### config.mk
export PLATFORM = asap7
export DESIGN_NAME = audio_dma_feeder
export DESIGN_NICKNAME = d
export VERILOG_FILES = /design/src/rtl/audio_dma_feeder.sv
export SDC_FILE = /design/constraint.sdc
export NUM_CORES = 1
export LEC_CHECK = 0
export ABC_AREA = 1
export BUFFER_PORTS_ARGS = -buffer_cell BUFx2_ASAP7_75t_R
export CORE_ASPECT_RATIO = 0.75
export CORE_UTILIZATION = 45
export CORNER = TC
export DETAILED_ROUTE_END_ITERATION = 10
export PLACE_DENSITY = 0.68
export SETUP_SLACK_MARGIN = 2.0
export SYNTH_ARGS = -nofsm -noshare
export SYNTH_HDL_FRONTEND = slang
export SYNTH_SLANG_ARGS = --single-unit
### constraint.sdc
# times in ps, capacitances in fF
create_clock -name clk_sys -period 810 [get_ports clk_sys]
set_input_delay 40.5 -clock clk_sys [delete_from_list [all_inputs] [get_ports clk_sys]]
set_output_delay 40.5 -clock clk_sys [all_outputs]
set_load 2 [all_outputs]
### src/rtl/audio_dma_feeder.sv
// Ring-buffer fetcher for the audio output FIFO: reads packed stereo frames from memory,
// applies a saturating master volume and pushes one frame per sample_wr strobe.
module audio_dma_feeder #(
    parameter int unsigned ADDR_W     = 24,
    parameter int unsigned HIGH_WATER = 3072
) (
    input  logic              clk_sys,
    input  logic              reset_n,
    input  logic              cfg_enable,
    input  logic [ADDR_W-1:0] cfg_base,
    input  logic [15:0]       cfg_len,
    input  logic [15:0]       cpu_wr_ptr,
    input  logic [8:0]        volume,
    output logic [15:0]       rd_ptr,
    output logic              mem_req,
    output logic [ADDR_W-1:0] mem_addr,
    input  logic              mem_ack,
    input  logic              mem_rvalid,
    input  logic [31:0]       mem_rdata,
    output logic              sample_wr,
    output logic [31:0]       sample_data,
    input  logic [11:0]       fifo_level,
    input  logic              fifo_full,
    output logic [15:0]       underrun_cnt
);

    typedef enum logic [2:0] {StIdle, StCheck, StReq, StWait, StScale, StPush} state_e;

    localparam logic [11:0] HighWaterLvl = 12'(HIGH_WATER);

    state_e      state_q, state_d;
    logic [15:0] rd_ptr_q, rd_ptr_d;
    logic [31:0] frame_q, frame_d;
    logic [31:0] sample_q, sample_d;
    logic        abort_q, abort_d;
    logic        starved, starved_q;
    logic [15:0] underrun_q;

    // Signed sample times unsigned 9-bit gain (256 = unity), floor shift by 8, clamp to 16 bits.
    function automatic logic [15:0] scale_ch(input logic [15:0] x, input logic [8:0] vol);
        logic signed [25:0] p;
        logic signed [17:0] s;
        p = $signed(x) * $signed({1'b0, vol});
        s = 18'(p >>> 8);
        if (s > 18'sd32767) begin
            return 16'h7fff;
        end else if (s < -18'sd32768) begin
            return 16'h8000;
        end
        return s[15:0];
    endfunction

    always_comb begin
        state_d   = state_q;
        rd_ptr_d  = rd_ptr_q;
        frame_d   = frame_q;
        sample_d  = sample_q;
        abort_d   = abort_q;
        mem_req   = 1'b0;
        mem_addr  = '0;
        sample_wr = 1'b0;
        unique case (state_q)
            StIdle: begin
                rd_ptr_d = '0;
                abort_d  = 1'b0;
                if (cfg_enable && cfg_len != 16'd0) begin
                    state_d = StCheck;
                end
            end
            StCheck: begin
                if (!cfg_enable || cfg_len == 16'd0) begin
                    rd_ptr_d = '0;
                    state_d  = StIdle;
                end else if (rd_ptr_q != cpu_wr_ptr && !fifo_full &&
                             fifo_level < HighWaterLvl) begin
                    state_d = StReq;
                end
            end
            StReq: begin
                mem_req  = 1'b1;
                mem_addr = cfg_base + ADDR_W'(rd_ptr_q);
                // A disable during the handshake is remembered so the read is dropped later.
                if (!cfg_enable) begin
                    abort_d = 1'b1;
                end
                if (mem_ack) begin
                    state_d = StWait;
                end
            end
            StWait: begin
                if (!cfg_enable) begin
                    abort_d = 1'b1;
                end
                if (mem_rvalid) begin
                    if (abort_q || !cfg_enable) begin
                        rd_ptr_d = '0;
                        abort_d  = 1'b0;
                        state_d  = StIdle;
                    end else begin
                        frame_d = mem_rdata;
                        state_d = StScale;
                    end
                end
            end
            StScale: begin
                sample_d = {scale_ch(frame_q[31:16], volume), scale_ch(frame_q[15:0], volume)};
                state_d  = StPush;
            end
            StPush: begin
                sample_wr = 1'b1;
                rd_ptr_d  = (rd_ptr_q + 16'd1 == cfg_len) ? 16'd0 : rd_ptr_q + 16'd1;
                state_d   = StCheck;
            end
            default: state_d = StIdle;
        endcase
    end

    assign starved = cfg_enable && (state_q == StCheck) && (rd_ptr_q == cpu_wr_ptr) &&
                     (fifo_level == 12'd0);

    always_ff @(posedge clk_sys or negedge reset_n) begin
        if (!reset_n) begin
            state_q    <= StIdle;
            rd_ptr_q   <= '0;
            frame_q    <= '0;
            sample_q   <= '0;
            abort_q    <= 1'b0;
            starved_q  <= 1'b0;
            underrun_q <= '0;
        end else begin
            state_q   <= state_d;
            rd_ptr_q  <= rd_ptr_d;
            frame_q   <= frame_d;
            sample_q  <= sample_d;
            abort_q   <= abort_d;
            starved_q <= starved;
            if (starved && !starved_q && underrun_q != 16'hffff) begin
                underrun_q <= underrun_q + 16'd1;
            end
        end
    end

    assign rd_ptr       = rd_ptr_q;
    assign sample_data  = sample_q;
    assign underrun_cnt = underrun_q;

endmodule
## Word-level counts from Yosys, hierarchy flattened

Cells that the tools add are included.

- Bits in registers: 101
- Bits in latches: 0
- RAM bits: 0
- ROM bits: 0
- Output and inout port bits: 90
- Memories kept: 0

- Add/sub/neg operators: 3
- Multiply operators: 2
- Divide/modulo/power cells: 0
- $lt $le $gt $ge: 5
- Eq/ne operators: 15
- Shift operators: 0
- Muxes and demuxes: 31
- Bitwise logic cells: 1
- Reductions and logical operators: 22

Operators with widths:

| cell | number |
|---|---|
| two-way mux 16 bit | 10 |
| case mux 16 bit (4 select lines) | 1 |
| multiplier 16 x 10 -> 26 bit | 2 |
| > comparator 18 x 16 -> 1 bit, second input constant | 2 |
| < comparator 18 x 16 -> 1 bit, second input constant | 2 |
| adder 16 x 1 -> 16 bit, second input constant | 2 |
| == test 16 bit | 2 |
| adder 24 x 16 -> 24 bit | 1 |
| two-way mux 24 bit | 1 |
| two-way mux 3 bit | 6 |
| case mux 3 bit (6 select lines) | 1 |
| logical NOT 16 bit | 1 |
| != test 16 bit | 1 |
| != test 16 bit, second input constant | 1 |
| nonzero test 16 bit | 1 |
| logical NOT 12 bit | 1 |
| < comparator 12 bit, second input constant | 1 |
| two-way mux 1 bit | 11 |
| != test 2 bit, second input constant | 5 |
| logical AND 1 bit | 8 |
| AND reduction 4 bit | 2 |
| == test 3 x 2 -> 1 bit, second input constant | 2 |
| == test 3 bit, second input constant | 2 |
| nonzero test 4 bit | 1 |
| other kinds (9) | 12 |

## Depth between registers and ports, before layout

Gate-level depths: netlist of run 1.

- Word-level depth: 6
- Gate-level depth with buffers: 29
- Gate-level depth less buffers: 28

## Worst setup path after synthesis of run 1

No wires, ideal clock.

- Kind: input to register
- From: input volume[5]
- To: register sample_q[10], in the netlist sample_data[10]
- Setup time: 24.0 ps
- Data arrival time: 824.8 ps
- Path slack: -38.8 ps
- Stages: 27
- Buffers on the path: 4
- Cells stage by stage: BUFx6f > INVx1 > BUFx2 > BUFx2 > NOR2x1 > FAx1 > INVx1 > FAx1 > INVx1 > FAx1 > INVx1 > FAx1 > INVx1 > FAx1 > XOR2x2 > AND2x2 > INVx1 > AOI21x1 > AOI21x1 > INVx1 > AOI21x1 > OAI21x1 > XNOR2x2 > NOR2x1 > BUFx2 > OAI21x1 > AOI21x1

- Cells in the longest elaborated chain, start to end: 6

Ends and longest elaborated chain:

| what | RTL line | RTL |
|---|---|---|
| from (decl) | 13 | `input logic [8:0] volume,` |
| multiplier 16 x 10 -> 26 bit * | 43 | `p = $signed(x) * $signed({1'b0, vol});` |
| < comparator 18 x 16 -> 1 bit | 47 | `end else if (s < -18'sd32768) begin` |
| two-way mux 1 bit | 47 |  |
| two-way mux 1 bit | 45 | `if (s > 18'sd32767) begin` |
| two-way mux 1 bit | 62 | `unique case (state_q)` |
| two-way mux 16 bit * | 50 | `return s[15:0];` |
| to (signal assigned) | 134 | `sample_q <= sample_d;` |
| to (decl) | 34 | `logic [31:0] sample_q, sample_d;` |

Mark *: on every way between the ends. The rest lies on a longest branch, timed or not. The select of a mux whose other input is x is not followed.
A chain may end at the register's enable or synchronous reset.

## Worst setup path in the final report of run 1

- From: register rd_ptr_q[0], in the netlist rd_ptr[0]
- To: output mem_addr[22]

- Cells in the longest elaborated chain, start to end: 2

Ends and longest elaborated chain:

| what | RTL line | RTL |
|---|---|---|
| from (decl) | 32 | `logic [15:0] rd_ptr_q, rd_ptr_d;` |
| from (signal assigned) | 132 | `rd_ptr_q <= rd_ptr_d;` |
| adder 24 x 16 -> 24 bit | 81 | `mem_addr = cfg_base + ADDR_W'(rd_ptr_q);` |
| two-way mux 24 bit | 62 |  |
| to (decl) | 16 | `output logic [ADDR_W-1:0] mem_addr,` |

No other way between the ends.

==> reports/metrics.cfg, run 1 <==
[floorplanning]
die_area_um2=659
io_pins=205
rows=75
die_y_um=22.5
core_um2=552
die_w_um=29.3
floorplan.initialDensity_pct=45.6

[global_routing]
grt_pass1_wl_um=8920
track_usage_pct=10.3
gr-total-overflow=0
grt_pass1_vias=18019
grt_max_degree=67

[finish]
diodes=0
multi_input_area_um2=183
area_delta_synth_final_pct=13.9
nFillCells=3017
nets=2939
final_cells=2796
layout-drive-gt1-share_pct=28.4
sequential_cell_area_um2=38.3

[placed_design]
place_hpwl_um=4610
dpl.cell_count=2715
gp_congestion=0.604
place.port_buffers=204

[synthesis]
synth.largest_area_cell=FAx1
syn-instance-count=2238
synth.distinct_cells=38
synth.top_cell.area_share_pct=17.9
ys.warnings.count=1
ys_top_cells_by_area=FAx1 18%, DFFASRHQNx1 15%, NOR2x1 13%
synth-main-ff-cell=DFFASRHQNx1
synth-seq-area-share_pct=15.2
ys_seq_elements=101
ys_async_sr_fraction_pct=100
avgSynthCellArea_um2=0.113
syn_area_um2=252

[timing]
drv_slew=0
rsz0062_at_grt=yes
tightestPinTransition_ps=228
finalCriticalPeriod_ps=807
max_clock_freq_mhz=1240
timing.final.crit_share_pct=99.6
finalHoldViolCount=0
setup-violations-final=0
fin_worst_skew_ps=5.03
relSlewSlack_pct=28.8

[critical_path]
worstPathBufferInverterCount=6
path_max_fanout=3
cp_slowest_cell=DFFASRHQNx1
crit_arrival_ps=766
endpoint_kind=output pin
path_class=reg -> out
crit_required_ps=770
slowest_delay_ps=63
cpLargestDelayFamily=simple AND/OR/NAND/NOR gates
crit_path_start=rd_ptr[0]
start_kind=register
reg2reg_from=frame_q[28]

[drt]
routed_wl_um=5490
route.m4.wl_um=748
drt-initial-drc-count=345
ant_nets=0
dr.pass1.iters=4
wl_m3_um=2640
vias_per_cell=6.59
wl_m2_um=2010
num_vias=18414
detail_route.wl_per_cell_um=1.96
drc=0

[clocking]
cts_max_level=3
cts_buffer_depth=2
cts-root-buf=BUFx8
path_clk_slew_ps=23
clkSinkCount=101
clock_latency_ps=62
cts_buffers=9
cts_tree=built

[hold_path]
hp-class=in -> reg
worstHoldStart=mem_ack

[flow_run]
drv_cap=0

[outcome]
status=finished clean

[logic make-up after synthesis]
| logic type | Yosys count | share of synthesized area, % |
|---|---|---|
| other | 1 | 0.0174 |
| AND/OR/NAND/NOR | 744 | 27.0 |
| adder cells (fa/ha/maj) | 227 | 18.2 |
| XOR/XNOR | 211 | 13.4 |
| flip-flops | 101 | 15.2 |
| buffers and inverters | 631 | 12.2 |
| AO/OA/AOI/OAI | 323 | 13.9 |
[routing by layer]
metal	share of wire (%)	global-route usage [%]	vias to the layer above
M4	14	3.71	107
M1	-	-	6811
M2	37	24.7	10345
M6	0	0	0
M7	0	0	-
M5	1.8	1.63	0
M3	48	20.4	1151
[final cells by class]
| cell class | count | share of cell area [%] |
|---|---|---|
| multi-input combinational | 1505 | 63.9 |
| clock inverter | 7 | 0.457 |
| tie | 101 | 1.54 |
| timing repair buffer | 342 | 9.93 |
| clock buffer | 9 | 0.549 |
| sequential | 101 | 13.3 |
| inverter | 543 | 8.34 |
| tap | 188 | 1.91 |
[cell usage in the layout (no fill, tap or decap), types with 9 or more instances in the layout]
cell type and n:
INVx1 533, NOR2x1 368, FAx1 221, BUFx2 215, XOR2x2 162, NAND2x1 150, DFFASRHQNx1 101, TIEHIx1 101
BUFx3 99, AO21x1 94, AOI21x1 86, AND2x2 77, OAI21x1 75, AND3x1 58, XNOR2x2 49, OA21x2 37
BUFx6f 26, NAND3x1 17, OR2x2 10, AND4x1 10, OR3x1 9, BUFx8 9
[through the flow]
step | area (um2) | util, % | TNS [ps] | setup WS [ps] | hold WS, ps
final | 287 | 52.0 | 0 | 3.17 | 6.26
after global placement | 277 | 50.2 | -251 | -17.9 | 56.9
after detailed placement | 277 | 50.2 | -389 | -26.7 | 56.7
after CTS | 282 | 51.1 | -23.0 | -11.6 | 1.01
after floorplan | 257 | - | 0 | 3.14 | 19.3
after global routing | 287 | 52.0 | -116 | -35.3 | 1.98
[synthesized netlist by cell type, types with 6 or more instances]
| library cell | n |
|---|---|
| AND5x1 | 7 |
| AND3x1 | 61 |
| OR4x1 | 8 |
| INVx1 | 536 |
| AOI21x1 | 86 |
| NOR2x1 | 370 |
| AO21x1 | 95 |
| NAND2x2 | 8 |
| MAJx2 | 6 |
| BUFx3 | 7 |
| XNOR2x2 | 49 |
| XOR2x2 | 162 |
| OR3x1 | 9 |
| OR2x2 | 10 |
| BUFx2 | 76 |
| NAND3x1 | 17 |
| AND2x2 | 80 |
| AO32x1 | 8 |
| AND4x1 | 10 |
| NAND2x1 | 150 |
| DFFASRHQNx1 | 101 |
| OAI21x1 | 75 |
| OA21x2 | 37 |
| FAx1 | 221 |
| NOR3x1 | 6 |
[worst register-to-register path, stage by stage, from the launching register on]
cell and delay (ps):
DFFASRHQNx1 83, BUFx3 39, NOR2x2 15, FAx1 44
INVx1 21, FAx1 43, INVx1 20, FAx1 44
INVx1 19, FAx1 40, INVx1 20, FAx1 57
BUFx3 29, XOR2x2 37, AND2x4 22, AND2x2 21
AND3x1 28, AND2x2 23, OAI21x1 15, AOI22x1 19
XOR2x2 31, OR3x1 34, NAND2x2 20, BUFx6f 28
AOI21x1 14
[sequential cells by signal, indices dropped and copies added, names as in the netlist]
name / cells
abort_q: 1
state_q: 3
underrun_cnt: 16
sample_data: 32
starved_q: 1
frame_q: 32
rd_ptr: 16
[path summary, 6_finish.rpt]
path                       slack [ps]               to  cells after the start
max                                 3     mem_addr[22]                     29
min in group asynchronous          11       rd_ptr[13]                      3
max in group asynchronous         634  sample_data[13]                      4
min                                 6       state_q[1]                      3
max reg2reg                        37  sample_data[29]                     24
min reg2reg                        58  sample_data[31]                      1
[what timing repair did]
item,CTS,global route
gates resized for setup,9,8
hold endpoints to repair,46,0
hold buffers,15,0
setup buffers,10,39
gates cloned,0,1
endpoints found under the setup margin,20,37
pin swaps,17,33
Power of run 1 is not shown: default switching activity piles up to over one toggle a cycle in this logic, so the estimate is an artifact.
==> run 2: changes to the inputs <==
--- a/config.mk
+++ b/config.mk
@@ -12,7 +12,9 @@
 export CORNER = TC
 export DETAILED_ROUTE_END_ITERATION = 10
 export PLACE_DENSITY = 0.68
+export REMOVE_ABC_BUFFERS = 1
 export SETUP_SLACK_MARGIN = 2.0
+export SKIP_CTS_REPAIR_TIMING = 1
 export SYNTH_ARGS = -nofsm -noshare
 export SYNTH_HDL_FRONTEND = slang
 export SYNTH_SLANG_ARGS = --single-unit
==> run 2 against run 1 <==
Final cell count increased by 0.14%. Highest routed layer is now M6. The run now ends with setup timing unresolved. Non-clock buffer count increased by 4. First-iteration DRC count increased by 8.1%. Flip-flop and latch count unchanged. Global-route usage decreased by 0.066 points. Utilization about the same. Register-to-register slack got worse by 9.8 ps. Largest cell class unchanged. Sequential share of layout area about the same. Count of clock-buffer cells in the layout unchanged. Via count increased by 1.0%. Clock skew increased by 0.17 ps.
==> reports/metrics.cfg, run 2 (synthesis results as in run 1) <==
[placed_design]
place.port_buffers=204
place_area_um2=278
place_hpwl_um=4670
gp_congestion=0.617

[critical_path]
cp_slowest_cell=DFFASRHQNx1
start_kind=register
path_max_fanout=5
slowest_delay_ps=65
crit_required_ps=770
endpoint_kind=output pin
crit_arrival_ps=793
crit_path_start=rd_ptr[0]
reg2reg_from=frame_q[20]
path_class=reg -> out

[clocking]
cts_max_level=3
clkSinkCount=101
cts_buffer_depth=2
cts_tree=built
cts_buffers=9
clock_latency_ps=64
path_clk_slew_ps=25
cts-root-buf=BUFx8

[outcome]
status=finished with violations
violations=setup timing

[global_routing]
track_usage_pct=10.3
gr-total-overflow=0
grt_max_degree=59
grt_pass1_vias=17881
grt_pass1_wl_um=8820

[timing]
finalHoldViolCount=0
fin_worst_skew_ps=5.19
timing.final.crit_share_pct=103
rsz0062_at_grt=yes
drv_slew=0
worst_slack_ps=-23.3
tightestPinTransition_ps=220
max_clock_freq_mhz=1200
setup-violations-final=3
finalCriticalPeriod_ps=833
relSlewSlack_pct=31.1

[finish]
diodes=0
design_area_um2=287
nFillCells=2957
area_delta_synth_final_pct=14.0
sequential_cell_area_um2=38.3
layout_common_cells=533 x INVx1, 370 x NOR2x1, 221 x FAx1
final_common_cell=INVx1
layout-drive-gt1-share_pct=28.4
multi_input_area_um2=183
nets=2943

[drt]
wl_m3_um=2570
detail_route.wl_per_cell_um=1.97
num_vias=18599
routed_wl_um=5530
drt-initial-drc-count=373
drc=0
route.m4.wl_um=734
vias_per_cell=6.64
wl_m2_um=2050
ant_nets=0
dr.pass1.iters=4

[floorplanning]
floorplan.initialDensity_pct=45.6
io_pins=205
rows=75
die_w_um=29.3
die_area_um2=659
die_y_um=22.5
core_um2=552

[hold_path]
hp-class=in -> reg
worstHoldStart=mem_rdata[22]

[flow_run]
drv_cap=0

run 2: worst max-delay path, delay by kind of cell (launching register included):
family | cells | cell delay, ps
DFF | 1 | 65
and+or+nand+nor | 13 | 280
adders and majority gates | 5 | 135
buffers and inverters | 6 | 111
AOI/OAI and AO/OA | 5 | 136
run 2: area by class of cell:
class	instances	area share [%]
Inverter	543	8.33
Clock inverter	7	0.619
Sequential cell	101	13.3
Tap cell	188	1.91
Multi-Input combinational cell	1505	63.8
Clock buffer	9	0.548
Timing Repair Buffer	346	9.92
Tie cell	101	1.54
run 2: through the flow:
step | std cells | util [%] | setup TNS (ps) | hold slack, ps | setup WS (ps)
2_1_floorplan | 2250 | - | -5795 | 19.3 | -197
6_report | 2800 | 52.0 | -49.3 | 6.53 | -23.3
3_3_place_gp | 2730 | 50.3 | -160 | 57.3 | -11.9
5_1_grt | 2800 | 52.0 | -182 | 3.59 | -57.2
3_5_place_dp | 2730 | 50.3 | -259 | 58.2 | -19.4
4_1_cts | 2746 | 51.0 | -323 | -5.58 | -67.9
run 2: layer usage:
metal / part of all wire (%) / vias to the layer above / global-route usage (%)
M1: - / 6817 / -
M2: 37 / 10460 / 25.2
M3: 47 / 1137 / 19.4
M4: 13 / 181 / 3.78
M5: 3.1 / 4 / 2.10
M6: 0.036 / 0 / 0
M7: 0 / - / 0
run 2: path summary, 6_finish.rpt:
check,endpoint,slack (ps),cells past startpoint
min in group asynchronous,sample_data[31],12,2
min,frame_q[22],7,3
max in group asynchronous,sample_data[11],636,3
min reg2reg,sample_data[31],58,1
max,mem_addr[22],-23,29
max reg2reg,sample_data[17],27,25
Power of run 2 is left out for the same reason.
==> run 3: changes to the inputs <==
--- a/config.mk
+++ b/config.mk
@@ -18,3 +18,4 @@
 export SYNTH_ARGS = -nofsm -noshare
 export SYNTH_HDL_FRONTEND = slang
 export SYNTH_SLANG_ARGS = --single-unit
+export TNS_END_PERCENT = 10
==> run 3 against run 2 <==
The run still ends with setup timing unresolved. Global-route usage stayed put. Register-to-register slack lost 22 ps. Die area stayed put. Critical path type unchanged. Highest routed layer unchanged.
==> reports/metrics.cfg, run 3 (synthesis results as in run 1) <==
[floorplanning]
rows=75
io_pins=205
die_y_um=22.5
die_area_um2=659
core_um2=552
floorplan.initialDensity_pct=45.6
die_w_um=29.3

[critical_path]
endpoint_kind=output pin
reg2reg_from=frame_q[24]
path_max_fanout=5
slowest_delay_ps=65
start_kind=register
path_class=reg -> out
crit_path_start=rd_ptr[0]
cp_slowest_cell=DFFASRHQNx1
crit_arrival_ps=792
crit_required_ps=770

[timing]
finalHoldViolCount=0
relSlewSlack_pct=28.1
drv_slew=0
setup-violations-final=3
finalCriticalPeriod_ps=832
tightestPinTransition_ps=230
worst_slack_ps=-22.1
max_clock_freq_mhz=1200
timing.final.crit_share_pct=103
rsz0062_at_grt=yes
fin_worst_skew_ps=4.82

[finish]
layout-drive-gt1-share_pct=27.7
layout_common_cells=534 x INVx1, 368 x NOR2x1, 221 x FAx1
nets=2915
area_delta_synth_final_pct=12.9
fin_util_pct=51.5
design_area_um2=284
diodes=0
final_common_cell=INVx1

[drt]
detail_route.wl_per_cell_um=1.99
routed_wl_um=5520
drt-initial-drc-count=345
ant_nets=0
dr.pass1.iters=4
num_vias=18542
vias_per_cell=6.69
wl_m2_um=2060
wl_m3_um=2570
drc=0
route.m4.wl_um=720

[outcome]
status=finished with violations
violations=setup timing

[placed_design]
place_area_um2=278
place.port_buffers=204
gp_congestion=0.617
place_hpwl_um=4670

[clocking]
path_clk_slew_ps=24
cts_buffer_depth=2
cts_max_level=3
cts_buffers=9
cts-root-buf=BUFx8
clock_latency_ps=63
cts_tree=built
clkSinkCount=101

[flow_run]
drv_cap=0

[global_routing]
grt_pass1_vias=17881
grt_max_degree=59
gr-total-overflow=0
track_usage_pct=10.3
grt_pass1_wl_um=8820

[hold_path]
hp-class=in -> reg
worstHoldStart=mem_rdata[22]

-- run 3: path summary, 6_finish.rpt --
kind	to	slack, ps	cells after the start
worst max register to register	sample_data[17]	6	22
max in group asynchronous	sample_data[13]	633	3
worst min-delay path	frame_q[22]	7	3
worst min register to register	sample_data[31]	58	1
min in group asynchronous	sample_data[31]	11	2
worst max-delay path	mem_addr[22]	-22	29
-- run 3: metrics by stage --
step           instances  setup slack [ps]  hold slack (ps)  TNS, ps
2_1_floorplan       2250              -197             19.3    -5795
3_3_place_gp        2730             -11.9             57.3     -160
3_5_place_dp        2730             -19.4             58.2     -259
4_1_cts             2746             -67.9            -5.58     -323
5_1_grt             2772             -57.2             3.59     -371
6_report            2772             -22.1             7.01    -45.5
-- run 3: final cells by class --
class	instances	area, um2
Clock buffer	9	1.57
Tap cell	188	5.48
Tie cell	101	4.42
Fill cell	2968	268
Inverter	543	23.9
Timing Repair Buffer	318	25.5
Clock inverter	7	1.78
Sequential cell	101	38.3
Multi-Input combinational cell	1505	183
-- run 3: critical path: cells and delay by family (launching register included) --
kind                       cells  cell delay [ps]
AOI/OAI and AO/OA              5              136
adders and majority gates      5              133
buffers and inverters          6              112
DFF                            1               65
and+or+nand+nor               13              280
-- run 3: layer usage --
metal / vias up / global-route usage (%) / share of wire, %
M4: 184 / 3.78 / 13
M2: 10452 / 25.2 / 37
M1: 6758 / - / -
M6: 0 / 0 / 0.054
M3: 1146 / 19.4 / 47
M7: - / 0 / 0
M5: 2 / 2.10 / 3.0
Power of run 3 is left out for the same reason.
